<file path="src/rtl/addbit_serial.sv">
// Digit-serial adder/subtractor: one DIGIT-wide add cell iterated LSB to MSB,
// start/busy/done handshake. Define ADDBIT_SERIAL_OVF_EN to add the signed-overflow output ovf.
module addbit_serial #(
  parameter int WIDTH = 8,
  parameter int DIGIT = 1
) (
  input  logic             clk,
  input  logic             rst,
  input  logic             start,
  input  logic             sub,
  input  logic [WIDTH-1:0] a,
  input  logic [WIDTH-1:0] b,
  input  logic             ci,
  output logic             busy,
  output logic             done,
  output logic [WIDTH-1:0] sum,
  output logic             co
`ifdef ADDBIT_SERIAL_OVF_EN
  ,
  output logic             ovf
`endif
);

  localparam int STEPS = (DIGIT > 0) ? WIDTH / DIGIT : 1;
  localparam int SW    = (STEPS > 1) ? $clog2(STEPS) : 1;

  generate
    if (WIDTH < 1 || DIGIT < 1 || (WIDTH % DIGIT) != 0) begin : g_bad_cfg
      $fatal(1, "addbit_serial: WIDTH (%0d) must be a positive multiple of DIGIT (%0d)", WIDTH, DIGIT);
    end
  endgenerate

  typedef enum logic [1:0] {S_IDLE, S_RUN, S_DONE} state_t;

  state_t           state;
  logic [WIDTH-1:0] a_q, b_q, psum, psum_n;
  logic             carry;
  logic [SW-1:0]    step;
  logic [DIGIT-1:0] a_d, b_d, s_d;
  logic             c_d;
  logic             last;

  // b_q already holds ~b for subtraction, so the cell is always a plain adder
  always_comb begin
    a_d           = a_q[step*DIGIT +: DIGIT];
    b_d           = b_q[step*DIGIT +: DIGIT];
    {c_d, s_d}    = {1'b0, a_d} + {1'b0, b_d} + {{DIGIT{1'b0}}, carry};
    psum_n        = psum;
    psum_n[step*DIGIT +: DIGIT] = s_d;
    last          = (step == SW'(STEPS - 1));
  end

`ifdef ADDBIT_SERIAL_OVF_EN
  // carry into the MSB recovered from the MSB's own sum bit
  logic c_msb;
  assign c_msb = a_d[DIGIT-1] ^ b_d[DIGIT-1] ^ s_d[DIGIT-1];
`endif

  always_ff @(posedge clk or posedge rst) begin
    if (rst) begin
      state <= S_IDLE;
      busy  <= 1'b0;
      done  <= 1'b0;
      sum   <= '0;
      co    <= 1'b0;
      a_q   <= '0;
      b_q   <= '0;
      psum  <= '0;
      carry <= 1'b0;
      step  <= '0;
`ifdef ADDBIT_SERIAL_OVF_EN
      ovf   <= 1'b0;
`endif
    end else begin
      case (state)
        S_IDLE, S_DONE: begin
          done <= 1'b0;
          if (start) begin
            a_q   <= a;
            b_q   <= sub ? ~b : b;
            carry <= sub | ci;
            step  <= '0;
            busy  <= 1'b1;
            state <= S_RUN;
          end else begin
            state <= S_IDLE;
          end
        end
        S_RUN: begin
          psum  <= psum_n;
          carry <= c_d;
          step  <= step + 1'b1;
          if (last) begin
            sum   <= psum_n;
            co    <= c_d;
`ifdef ADDBIT_SERIAL_OVF_EN
            ovf   <= c_msb ^ c_d;
`endif
            busy  <= 1'b0;
            done  <= 1'b1;
            state <= S_DONE;
          end
        end
        default: begin
          busy  <= 1'b0;
          done  <= 1'b0;
          state <= S_IDLE;
        end
      endcase
    end
  end

endmodule

</file>
<file path="config.mk">
export PLATFORM = ihp-sg13g2
export DESIGN_NAME = addbit_serial
export DESIGN_NICKNAME = d
export VERILOG_FILES = /design/src/rtl/addbit_serial.sv
export SDC_FILE = /design/constraint.sdc
export NUM_CORES = 1
export LEC_CHECK = 0
export ABC_AREA = 1
export BUFFER_PORTS_ARGS = -buffer_cell sg13g2_buf_4
export CORE_MARGIN = 22
export CORE_UTILIZATION = 45
export CTS_CLUSTER_SIZE = 7
export DETAILED_ROUTE_END_ITERATION = 8
export PLACE_DENSITY = 0.79
export SLEW_MARGIN = 10
export SYNTH_ARGS = -nofsm -noshare
export SYNTH_HDL_FRONTEND = slang
export SYNTH_SLANG_ARGS = --single-unit
</file>
<file path="constraint.sdc">
create_clock -name clk -period 2.1 [get_ports clk]
set_input_delay 0.105 -clock clk [delete_from_list [all_inputs] [get_ports clk]]
set_output_delay 0.105 -clock clk [all_outputs]
set_load 0.03 [all_outputs]
</file>
== After elaboration in Yosys (flattened, before gate mapping) ==
Cells that the tools add are included.

* Register bits: 41
* Input bits: 21
* Logic and storage cells: 48

* Add/subtract/negate cells: 3
* Order comparisons: 2
* Equality and inequality tests: 5
* Shifts and indexed selects: 2
* Muxes and demuxes: 16
* Bitwise logic cells: 2
* Reduce and logical (&&, ||, !) cells: 8

{| class="wikitable"
|+ Operator list
! operator !! number
|-
| $shiftx 8x4->1 || 2
|-
| $bwmux 8 || 1
|-
| $mux 8 || 1
|-
| $not 8->8 || 1
|-
| $reduce_and 2->1 || 4
|-
| $mux 1 || 7
|-
| $pmux 3 s2 || 1
|-
| $lt 3x4->1 const B || 1
|-
| $ne 2x2->1 const B || 2
|-
| $pmux 1 s2 || 2
|-
| $pmux 2 s2 || 1
|-
| $add 3x1->3 const B || 1
|-
| $demux 1 s3 || 1
|-
| $eq 3x3->1 const B || 1
|-
| $ge 3x1->1 const B || 1
|-
| $mux 3 || 1
|-
| $add 1x1->2 || 1
|-
| $add 2x1->2 || 1
|-
| $eq 2x1->1 const B || 1
|-
| $eq 2x2->1 const B || 1
|-
| $logic_not 2->1 || 1
|-
| $mux 2 || 1
|-
| $reduce_bool 2->1 || 1
|-
| $reduce_or 2->1 || 1
|-
| other kinds (2) || 2
|}

== Longest topological paths before layout ==
Gate-level depths: netlist (run 1).

* Word-level depth: 5
* Depth in mapped cells: 13

== Worst setup path after synthesis (run 1) ==
Ideal clock, no wire load.

* Kind: register -> register
* Start: register step[0]
* End: register psum[0]
* Setup time: 0.118 ns
* Data arrival time: 0.990 ns
* Setup slack: 0.993 ns
* Cell stages (with the launch flop): 13
* Period minus slack after synthesis: 1.107 ns
* Path through: dfrbpq_1 buf_16 nor2_2 nand2_1 nor2b_1 nor2_1 nand2_1 nor2_2 nand3_1 buf_8 nand3_1 nand3_1 nand2_1

* Longest elaborated chain between the ends: 5

{| class="wikitable"
|+ RTL lines
! what !! RTL line !! RTL
|-
| start, declared || 38 || <nowiki>logic [SW-1:0] step;</nowiki>
|-
| start signal, assigned || 92 || <nowiki>step <= step + 1'b1;</nowiki>
|-
| branches (longest 4 deep; another with $add 1x1->2) || - ||
|-
| $bwmux 8 (*) || 49 || <nowiki>psum_n[step*DIGIT +: DIGIT] = s_d;</nowiki>
|-
| end signal, assigned || 90 || <nowiki>psum <= psum_n;</nowiki>
|-
| end, declared || 36 || <nowiki>logic [WIDTH-1:0] a_q, b_q, psum, psum_n;</nowiki>
|}

Mark *: on every way between the ends.
A chain may end at the register's enable or synchronous reset.

== Worst setup path in the final report (run 1) ==
* Start: register step[0]
* End: register psum[5]

The elaborated chain is that of the path after synthesis.

==> key figures, run 1 <==
CTS
  • CTS hold repair buffers: 0
  • Root buffer cell: buf_4
  • Postcts setup bufs: 0
  • Clock sink count: 39
  • CTS tree: done
  • Max clock buf depth: 2
  • Total CTS buffers: 9
  • Clock slew at reported path FFs: 0.04 ns
  • Post-cts gate resize count: 0
  • H-tree depth: 3
  • Clock insertion delay at the later pin of the skew report: 0.22 ns

Setup path
  • Worst setup EP type: flop
  • Flop-to-flop setup slack: around 0.56 ns
  • Critical path data arrival time: ~1.7 ns
  • CP max FO: 8
  • R2r worst-path depth: 11
  • Critical path class: flop to flop
  • CP startpoint kind: flop
  • Reg2reg start: step[0]
  • R2r endpoint: psum[5]
  • WP data required: 2.21 ns

Power and ir drop
  • Tot Pwr: 3010 uW
  • Worst IR drop on VDD: 6.73 mV
  • LEAKAGE: 0.247 uW
  • Power per cell area: 713 mW/mm2

Synthesis
  • Syn nets: 251
  • Yosys top cell by area: dfrbpq_1
  • Post-synth cell types: 25
  • Mean post-synth cell area: 15.9 um2
  • Post-Syn Area: 0.00366 mm2
  • Cell count after synthesis: 230
  • Synth area leaders: dfrbpq_1 52%, nand2_1 8.9%, nand3_1 6.7%
  • Post-synth top flop: dfrbpq_1
  • Post-synthesis sequential area ratio: between 50 and 60%
  • Syn. warnings: 1
  • Synth Register Bits: 39
  • Top cell type's share of synthesized area: between 50% and 60%

Floorplanning
  • Core Region: 0.00780 mm2
  • Initial Utilization: 46.9%
  • Die Ht: between 100 and 150 um
  • Total die area: 0.0180 mm2
  • Top Ports: 32
  • Die width: 134 um
  • FP Rows: 23
  • Well tap count: 0

Detailed routing
  • Average vias per placed instance: 5.63
  • Routed len/inst: 22.0 um
  • Antenna Violating Nets Remaining: 0
  • Routed WL: 6.11 mm
  • DRT Pass-1 Iters: 3
  • First-iteration detailed-routing DRC count: 63
  • DR DRC count: 0
  • Vias: 1564

Global routing
  • Total GRT Usage: 5.06%
  • First-pass GRT wire length: slightly below 10 mm
  • Largest net degree at the start of global routing: 9
  • Initial antenna violation count: 0
  • Vias in the first global route: 1666
  • Total gr overflow: 0

Worst hold path
  • Hold_sp: a[1]
  • Hold Path End: a_q[1]
  • Hold path depth: 3
  • Hold Crit Class: primary input to flop

STA
  • RSZ-0062 raised after global routing: no
  • Tmin final: 1.54 ns
  • Clock Skew: 0.00337 ns
  • Actual slew at the worst max-slew pin: ~0.34 ns
  • Total negative slack: 0 ns
  • Hold Worst Slack: 0.0592 ns
  • Part of the cycle the worst path needs: 73.4%
  • Final Setup Violations: 0
  • FMAX: approximately 650 MHz
  • Final Hold Vio Count: 0
  • Relative slew slack: 86.3%
  • Max-fanout violation count: 0
  • Final Max Tran Viols: 0

Run
  • MaxCap Viol Count: 0

Placed design
  • Port Buffer Count: 31
  • GP Congestion: 0.502
  • HPWL Detailed: 4.94 mm

Final layout
  • Diode count: 0
  • Fillcell total: 438
  • Fraction of layout cells with a size suffix above 1: 21.6%
  • Area Overhead vs Synth: 15.4%
  • Net total in the final layout: 300

Run status
  • Outcome: completed
==> layer usage <==
metal	vias to the layer above	share of wire [%]	wire length, um	GRT usage (%)
Metal5	-	0	0	0
Metal4	0	0.93	57	0
Metal3	5	45	2760	7.88
Metal2	693	54	3290	13.0
Metal1	866	-	-	-
==> cell families (layout without fill, tap and decap cells) <==
group / Yosys count / count (layout) / share of synthesized area (%)
multiplexers: 6 / 6 / 2.97
AO/OA/AOI/OAI: 21 / 21 / 5.35
XOR/XNOR: 8 / 8 / 3.17
AND/OR/NAND/NOR: 124 / 124 / 28.8
flip-flops: 39 / 39 / 52.2
buffers and inverters: 32 / 80 / 7.48
==> cell type report <==
class	instances	area [um2]	share of cell area (%)
clock buffer	9	131	3.09
timing repair buffer	46	561	13.3
clock inverter	1	5.44	0.129
multi-input combinational	159	1480	35.0
inverter	24	142	3.35
sequential	39	1910	45.2
==> worst max-delay path: stages, from the launching register on <==
cell and delay (ns):
dfrbpq_1 0.22, buf_1 0.21, nand2_2 0.15, nor2_2 0.10, nand2_1 0.06, nand2_1 0.05
nor2_2 0.04, nand3_1 0.06, nand3_1 0.26, nand3_1 0.13, nand3_1 0.09, nand2_1 0.05
==> power by group <==
group          switching (uW)  internal, uW
sequential                134          1480
combinational             644           439
clock                     156           158
total                     934          2080
==> worst max-delay path by stage <==
stage	startpoint	endpoint	slack, ns
floorplan	step[0]	psum[0]	0.99
global placement	step[0]	sum[1]	0.62
detailed placement	step[0]	psum[4]	0.59
CTS	step[0]	psum[5]	0.58
global route	step[0]	psum[1]	0.40
finish	step[0]	psum[5]	0.56
==> stage by stage <==
step | setup WS [ns] | utilization, % | cells | instance area [um2]
2_1_floorplan | 0.993 | - | 230 | 3660
3_3_place_gp | 0.620 | 52.4 | 268 | 4090
3_5_place_dp | 0.592 | 52.4 | 268 | 4090
4_1_cts | 0.577 | 54.2 | 278 | 4230
5_1_grt | 0.396 | 54.2 | 278 | 4230
6_report | 0.559 | 54.2 | 278 | 4230
==> Yosys cell counts (4+ instances only) <==
| cell type | n |
|---|---|
| nand2_1 | 45 |
| dfrbpq_1 | 39 |
| nand3_1 | 27 |
| nor2_1 | 21 |
| inv_1 | 20 |
| a21oi_1 | 14 |
| xnor2_1 | 8 |
| mux2_1 | 6 |
| nor2_2 | 6 |
| nor2b_1 | 6 |
| nand2_2 | 5 |
| nand2b_1 | 5 |
| o21ai_1 | 4 |
==> layout by cell type (no fill, tap or decap) <==
cell type and instances:
a22oi_1 3, nor2_2 6, nor3_2 3, nand4_1 1
or2_1 3, buf_4 40, nor2_1 21, dfrbpq_1 39
nor2b_2 1, xnor2_1 8, mux2_1 6, a21oi_1 14
inv_4 1, nand2b_1 5, inv_2 3, buf_1 14
buf_2 1, nand3b_1 1, o21ai_1 4, inv_1 21
nor2b_1 6, nand2_1 45, nand2_2 5, nand3_1 27
==> registers in the layout, summed over array words and instances (netlist names) <==
name / flops
psum: 7
state: 1
step: 3
a_q: 8
co: 1
done: 1
carry: 1
busy: 1
sum: 8
b_q: 8
Note: power is estimated with default switching activity, not from simulation.
==> run 2, diff against run 1 <==
- ABC_AREA: 1 -> 0
- PLACE_DENSITY: 0.79 -> 0.82
- clock period: 2.1 -> 1.4 ns (I/O delays scaled with it)
==> run 2 against run 1 <==
Compared with the run above: register-to-register slack got worse by 0.47 ns; synthesized area fell by 6.2%; fmax is 18% higher; power up 50%; global-route usage down 0.56 points; sequential power rose by 51%; largest cell class unchanged; largest power group unchanged; count of clock-buffer cells in the layout unchanged.
==> key figures, run 2 <==
STA
  • Part of the cycle the worst path needs: 93.3% (+20 points)
  • Tmin final: 1.31 ns (-0.235 ns)
  • RSZ-0062 raised after global routing: no
  • Total negative slack: 0 ns (unchanged)
  • Clock Skew: 0.00396 ns (+0.000582 ns)
  • FMAX: 766 MHz (+18%)
  • Final Hold Vio Count: 0 (unchanged)
  • Max-fanout violation count: 0 (unchanged)
  • Actual slew at the worst max-slew pin: 0.227 ns (-0.116 ns)
  • Final Max Tran Viols: 0 (unchanged)
  • Final Setup Violations: 0 (unchanged)
  • Relative slew slack: 91.0% (+4.6 points)

Floorplanning
  • Initial Utilization: 47.5% (+0.62 points)
  • Die width: 131 um (-2.1%)
  • Core Region: 0.00722 mm2 (-7.4%)
  • Top Ports: 32 (unchanged)
  • Well tap count: 0 (unchanged)
  • Total die area: 0.0173 mm2 (-4.2%)
  • FP Rows: 22 (-4.3%)
  • Die Ht: 131 um (-2.1%)

Final layout
  • Post-route core utilization: 56.4% (+2.3 points)
  • Top Registers: a_q (8), b_q (8), sum (8)
  • Fraction of layout cells with a size suffix above 1: 21.3% (-0.32 points)
  • Area Overhead vs Synth: 18.7%
  • Most frequent cells in the layout: 41 x buf_4, 39 x dfrbpq_1, 28 x mux2_1
  • Net total in the final layout: 243 (-19%)
  • Commonest non-fill, non-tap cell in the layout: buf_4
  • Diode count: 0 (unchanged)

Power and ir drop
  • Clock power frac: 10.6% (+0.2 points)
  • P_int: 3320 uW (+60%)
  • Comb pwr share: 35.5% (-0.4 points)
  • Sw power: 1210 uW (+29%)
  • Worst IR drop on VDD: 7.83 mV (+16%)
  • Part of the power in registers: 54.0% (+0.4 points)
  • Sw Ratio: 26.7% (-4.3 points)
  • LEAKAGE: 0.222 uW (-9.9%)
  • Power per cell area: 1110 mW/mm2 (+56%)

Detailed routing
  • DRT Pass-1 Iters: 4 (+1)
  • Routed WL: 5.20 mm (-15%)
  • Vias: 1291 (-17%)
  • Average vias per placed instance: 5.84 (+3.8%)
  • First-iteration detailed-routing DRC count: 73 (+16%)
  • DR DRC count: 0 (unchanged)
  • Routed len/inst: 23.5 um (+7.2%)
  • Antenna Violating Nets Remaining: 0 (unchanged)

CTS
  • Clock sink count: 39 (unchanged)
  • Clock slew at reported path FFs: 0.04 ns (about the same)
  • Clock insertion delay at the later pin of the skew report: 0.23 ns (about the same)
  • Post-cts gate resize count: 0 (unchanged)
  • Root buffer cell: buf_4
  • Total CTS buffers: 9 (unchanged)
  • CTS hold repair buffers: 0 (unchanged)
  • Max clock buf depth: 2 (unchanged)
  • CTS tree: done
  • Postcts setup bufs: 0 (unchanged)
  • H-tree depth: 3 (unchanged)

Synthesis
  • Post-synth top cells: 39 x dfrbpq_1, 28 x mux2_1, 17 x nand2_1, 15 x o21ai_1, 10 x xnor2_1
  • Yosys top cell by area: dfrbpq_1
  • Synth Register Bits: 39 (unchanged)
  • Top cell type's share of synthesized area: 55.6% (+3.4 points)
  • Mean post-synth cell area: 20.3 um2 (+28%)
  • Synth area leaders: dfrbpq_1 56%, mux2_1 15%, xnor2_1 4.2%
  • Syn. warnings: 1 (unchanged)
  • Most common cell in the netlist: dfrbpq_1
  • Post-synthesis sequential area ratio: 55.6% (+3.4 points)
  • Post-synth cell types: 27 (+8.0%)
  • Post-Syn Area: 0.00343 mm2 (-6.2%)
  • Syn nets: 190 (-24%)
  • Cell count after synthesis: 169 (-27%)
  • Post-synth top flop: dfrbpq_1

Worst hold path
  • Hold path depth: 2 (-1)
  • Hold_sp: a[2]
  • Hold Crit Class: primary input to flop
  • Hold Path End: a_q[2]

Global routing
  • Largest net degree at the start of global routing: 9 (unchanged)
  • Vias in the first global route: 1370 (-18%)
  • Total gr overflow: 0 (unchanged)
  • First-pass GRT wire length: 8.42 mm (-15%)
  • Initial antenna violation count: 0 (unchanged)
  • Total GRT Usage: 4.49% (-0.56 points)

Setup path
  • Critical path class: flop to flop
  • R2r endpoint: psum[3]
  • Critical path data arrival time: 1.42 ns (-0.23 ns)
  • Reg2reg start: step[0]
  • CP max FO: 8 (unchanged)
  • CP startpoint kind: flop
  • Worst setup EP type: flop
  • WP data required: 1.51 ns (-0.70 ns)
  • CP Launch Point: step[0]
  • Flop-to-flop setup slack: 0.09 ns (-0.47 ns)
  • R2r worst-path depth: 7 (-4)

Placed design
  • GP Congestion: 0.508 (+1.2%)
  • HPWL Detailed: 4.09 mm (-17%)
  • Port Buffer Count: 31 (unchanged)

Run
  • MaxCap Viol Count: 0 (unchanged)

Run status
  • Outcome: completed
[run 2: cell count changes in the layout (fill, tap and decap cells not counted), sizes merged, moves of 4 or more]
cell   previous run  this run
nor3              3         7
mux2              6        28
nand2            50        17
a21oi            14         4
o21ai             4        15
nor2             27         5
inv              25         7
buf              55        62
nand3            27         5
[run 2: metrics by stage]
step / setup slack [ns] / area (um2) / hold WS [ns] / total power, uW / instances
2_1_floorplan: 0.0839 / 3430 / 0.201 / 3600 / 169
6_report: 0.0941 / 4080 / 0.0287 / 4520 / 221
3_5_place_dp: 0.0843 / 3930 / 0.265 / 4020 / 210
4_1_cts: 0.0715 / 4070 / 0.0202 / 4500 / 220
5_1_grt: 0.0205 / 4080 / 0.00323 / 4770 / 221
3_3_place_gp: 0.0856 / 3930 / 0.264 / 3980 / 210
[run 2: layer usage]
layer	vias to the layer above	global-route usage, %	wire length [um]	part of all wire (%)
Metal1	714	-	-	-
Metal5	-	0	0	0
Metal2	567	10.6	2660	51
Metal4	0	0	78	1.5
Metal3	10	7.70	2470	47
[run 2: worst max path at each step]
stage                     endpoint  slack [ns]  depth (start not counted)
after detailed placement   psum[6]        0.08                          5
after CTS                  psum[6]        0.07                          5
final                      psum[3]        0.09                          7
after floorplan            psum[2]        0.08                          6
after global routing       psum[5]        0.02                          7
after global placement     psum[6]        0.09                          5
[run 2: logic make-up after synthesis]
family | count (synthesis) | synth area share (%)
AOI/OAI and AO/OA | 23 | 6.71
muxes | 29 | 15.9
DFF | 39 | 55.6
and+or+nand+nor | 51 | 13.2
buffers and inverters | 17 | 4.33
xor gates and xnor gates | 10 | 4.23
[run 2: area by class of cell]
cell class | instances | area (um2)
fillers | 392 | 3150
flip-flops and latches | 39 | 1910
multi-input cells | 113 | 1380
repair buffers | 53 | 622
clock buffers | 9 | 131
inverters | 6 | 32.7
clock inverters | 1 | 5.44
[run 2: worst max-delay path: stages (launching register included)]
cell	delay, ns
dfrbpq_1	0.21
buf_1	0.16
buf_1	0.19
inv_1	0.09
nor2_1	0.12
nand3_1	0.14
nor2_1	0.11
mux2_1	0.17
[run 2: power groups by stage]
| stage | Clock, uW | Sequential [uW] | Combinational [uW] |
|---|---|---|---|
| 3_5_place_dp | 0 | 2470 | 1550 |
| 4_1_cts | 490 | 2450 | 1560 |
| 3_3_place_gp | 0 | 2460 | 1520 |
| 6_report | 478 | 2440 | 1600 |
| 5_1_grt | 531 | 2500 | 1750 |
| 2_1_floorplan | 0 | 2520 | 1070 |
==> run 3, diff against run 2 <==
- PLACE_DENSITY: 0.82 -> 0.7
==> run 3 against run 2 <==
Compared with the run above: worst setup slack improved by 0.032 ns; final area rose by 0.18%; fmax rose by 2.5%.
==> key figures, run 3 (synthesized netlist as in run 2, its figures left out) <==
Run status
  • Outcome: completed

Final layout
  • Net total in the final layout: 245 (+0.82%)
  • Fraction of layout cells with a size suffix above 1: 20.6% (-0.64 points)
  • Fillcell total: 380 (-3.1%)
  • Commonest non-fill, non-tap cell in the layout: buf_4
  • Most frequent cells in the layout: 40 x buf_4, 39 x dfrbpq_1, 28 x mux2_1
  • Top Registers: a_q (8), b_q (8), sum (8)
  • Area Overhead vs Synth: 18.9%
  • Diode count: 0 (unchanged)

Global routing
  • Total gr overflow: 0 (unchanged)
  • Initial antenna violation count: 0 (unchanged)
  • Metal3 Use GR: 7.70% (unchanged)
  • Metal4 Use GR: 0% (unchanged)
  • Largest net degree at the start of global routing: 9 (unchanged)
  • Grt peak-use layer: Metal2
  • Metal2 Use GR: 13.0% (+2.4 points)
  • Vias in the first global route: 1435 (+4.7%)
  • First-pass GRT wire length: 9.46 mm (+12%)
  • Total GRT Usage: 5.02% (+0.52 points)

Placed design
  • Port Buffer Count: 31 (unchanged)
  • GP Congestion: 0.503 (-0.87%)
  • HPWL Detailed: 4.74 mm (+16%)

Detailed routing
  • Vias: 1338 (+3.6%)
  • DRT Pass-1 Iters: 4 (unchanged)
  • DR DRC count: 0 (unchanged)
  • First-iteration detailed-routing DRC count: 64 (-12%)
  • Routed WL: 5.78 mm (+11%)
  • Wl on Metal2: 3.08 mm (+16%)
  • Metal3 WL: 2.56 mm (+3.6%)
  • Average vias per placed instance: 6.00 (+2.7%)
  • Antenna Violating Nets Remaining: 0 (unchanged)
  • Metal4 WL: 137 um (+76%)
  • Routed len/inst: 25.9 um (+10%)

Setup path
  • WP data required: 1.51 ns (about the same)
  • Reg2reg start: step[1]
  • Worst-path cell chain: buf_1 -> nand3b_1 -> a21oi_1 -> a221oi_1 -> buf_1 -> a21oi_1 -> or3_1
  • CP max FO: 7 (-1)
  • Slowest CP cell: dfrbpq_1
  • Worst setup EP type: flop
  • R2r worst-path depth: 7 (unchanged)
  • Max incr delay on CP: 0.25 ns (+0.04 ns)
  • CP Launch Point: step[1]
  • Critical path class: flop to flop
  • CP startpoint kind: flop
  • Critical path data arrival time: 1.38 ns (-0.04 ns)

STA
  • Final Max Tran Viols: 0 (unchanged)
  • Total negative slack: 0 ns (unchanged)
  • Final Hold Vio Count: 0 (unchanged)
  • Final Setup Violations: 0 (unchanged)
  • Part of the cycle the worst path needs: 91.0% (-2.3 points)
  • Actual slew at the worst max-slew pin: 0.231 ns (+0.00412 ns)
  • FMAX: 785 MHz (+2.5%)
  • Relative slew slack: 90.8% (-0.16 points)
  • Max-fanout violation count: 0 (unchanged)
  • RSZ-0062 raised after global routing: no
  • Hold Worst Slack: 0.0361 ns (+0.00734 ns)
  • Tmin final: 1.27 ns (-0.0319 ns)
  • Clock Skew: 0.00254 ns (-0.00142 ns)

CTS
  • CTS hold repair buffers: 0 (unchanged)
  • CTS tree: done
  • Max clock buf depth: 2 (unchanged)
  • Root buffer cell: buf_4
  • Clock slew at reported path FFs: 0.04 ns (about the same)
  • Clock sink count: 39 (unchanged)
  • Total CTS buffers: 9 (unchanged)
  • Clock insertion delay at the later pin of the skew report: 0.22 ns (about the same)
  • H-tree depth: 3 (unchanged)

Run
  • MaxCap Viol Count: 0 (unchanged)

Worst hold path
  • Hold Crit Class: primary input to flop
  • Hold path depth: 2 (unchanged)
  • Hold_sp: a[2]

Floorplanning
  • Core Region: 0.00722 mm2 (unchanged)
  • FP Rows: 22 (unchanged)
  • Initial Utilization: 47.5% (unchanged)
  • Well tap count: 0 (unchanged)
  • Top Ports: 32 (unchanged)
  • Die width: 131 um (unchanged)
  • Die Ht: 131 um (unchanged)
  • Total die area: 0.0173 mm2 (unchanged)

Power and ir drop
  • Worst IR drop on VDD: 8.83 mV (+13%)
  • LEAKAGE: 0.224 uW (+0.68%)
  • Power per cell area: 1120 mW/mm2 (+0.85%)
==> run 3: worst max-delay path, delay by kind of cell, from the launching register on <==
kind / cells / cell delay, ns
flops: 1 / 0.25
compound gates: 3 / 0.30
buf+inv: 2 / 0.35
simple gates: 2 / 0.26
==> run 3: metal layers <==
metal / part of all wire (%) / vias up
Metal1: - / 724
Metal2: 53 / 585
Metal3: 44 / 29
Metal4: 2.4 / 0
Metal5: 0 / -
==> run 3: through the flow <==
stage	std cells	cell area [um2]	setup slack, ns	utilization, %	total power, uW
2_1_floorplan	169	3430	0.0839	-	3600
3_3_place_gp	211	3930	0.130	54.4	3980
3_5_place_dp	211	3930	0.0285	54.4	4060
4_1_cts	221	4070	0.0189	56.3	4520
5_1_grt	223	4080	0.0288	56.5	4820
6_report	223	4080	0.126	56.5	4570
==> run 3: worst paths after layout <==
path	slack [ns]	endpoint
worst max-delay path	0.13	carry
worst min-delay path	0.04	a_q[2]
worst max register to register	0.13	carry
worst min register to register	0.29	b_q[6]
max in group asynchronous	0.76	state[0]
min in group asynchronous	0.18	sum[0]
==> run 3: report_power, final <==
group | switching (uW) | internal, uW | total (uW)
sequential | 208 | 2250 | 2450
combinational | 794 | 851 | 1650
clock | 231 | 237 | 468
==> run 3: what timing repair did <==
item                                    in CTS  in global routing
endpoints found under the setup margin       0                  8
gates resized for setup                      0                  0
setup buffers                                0                  2
==> run 3: final cells by class <==
class	count	area [um2]	share of cell area, %
Clock inverter	1	5.44	0.133
Timing Repair Buffer	55	630	15.4
Inverter	6	32.7	0.800
Sequential cell	39	1910	46.8
Multi-Input combinational cell	113	1380	33.7
Clock buffer	9	131	3.20
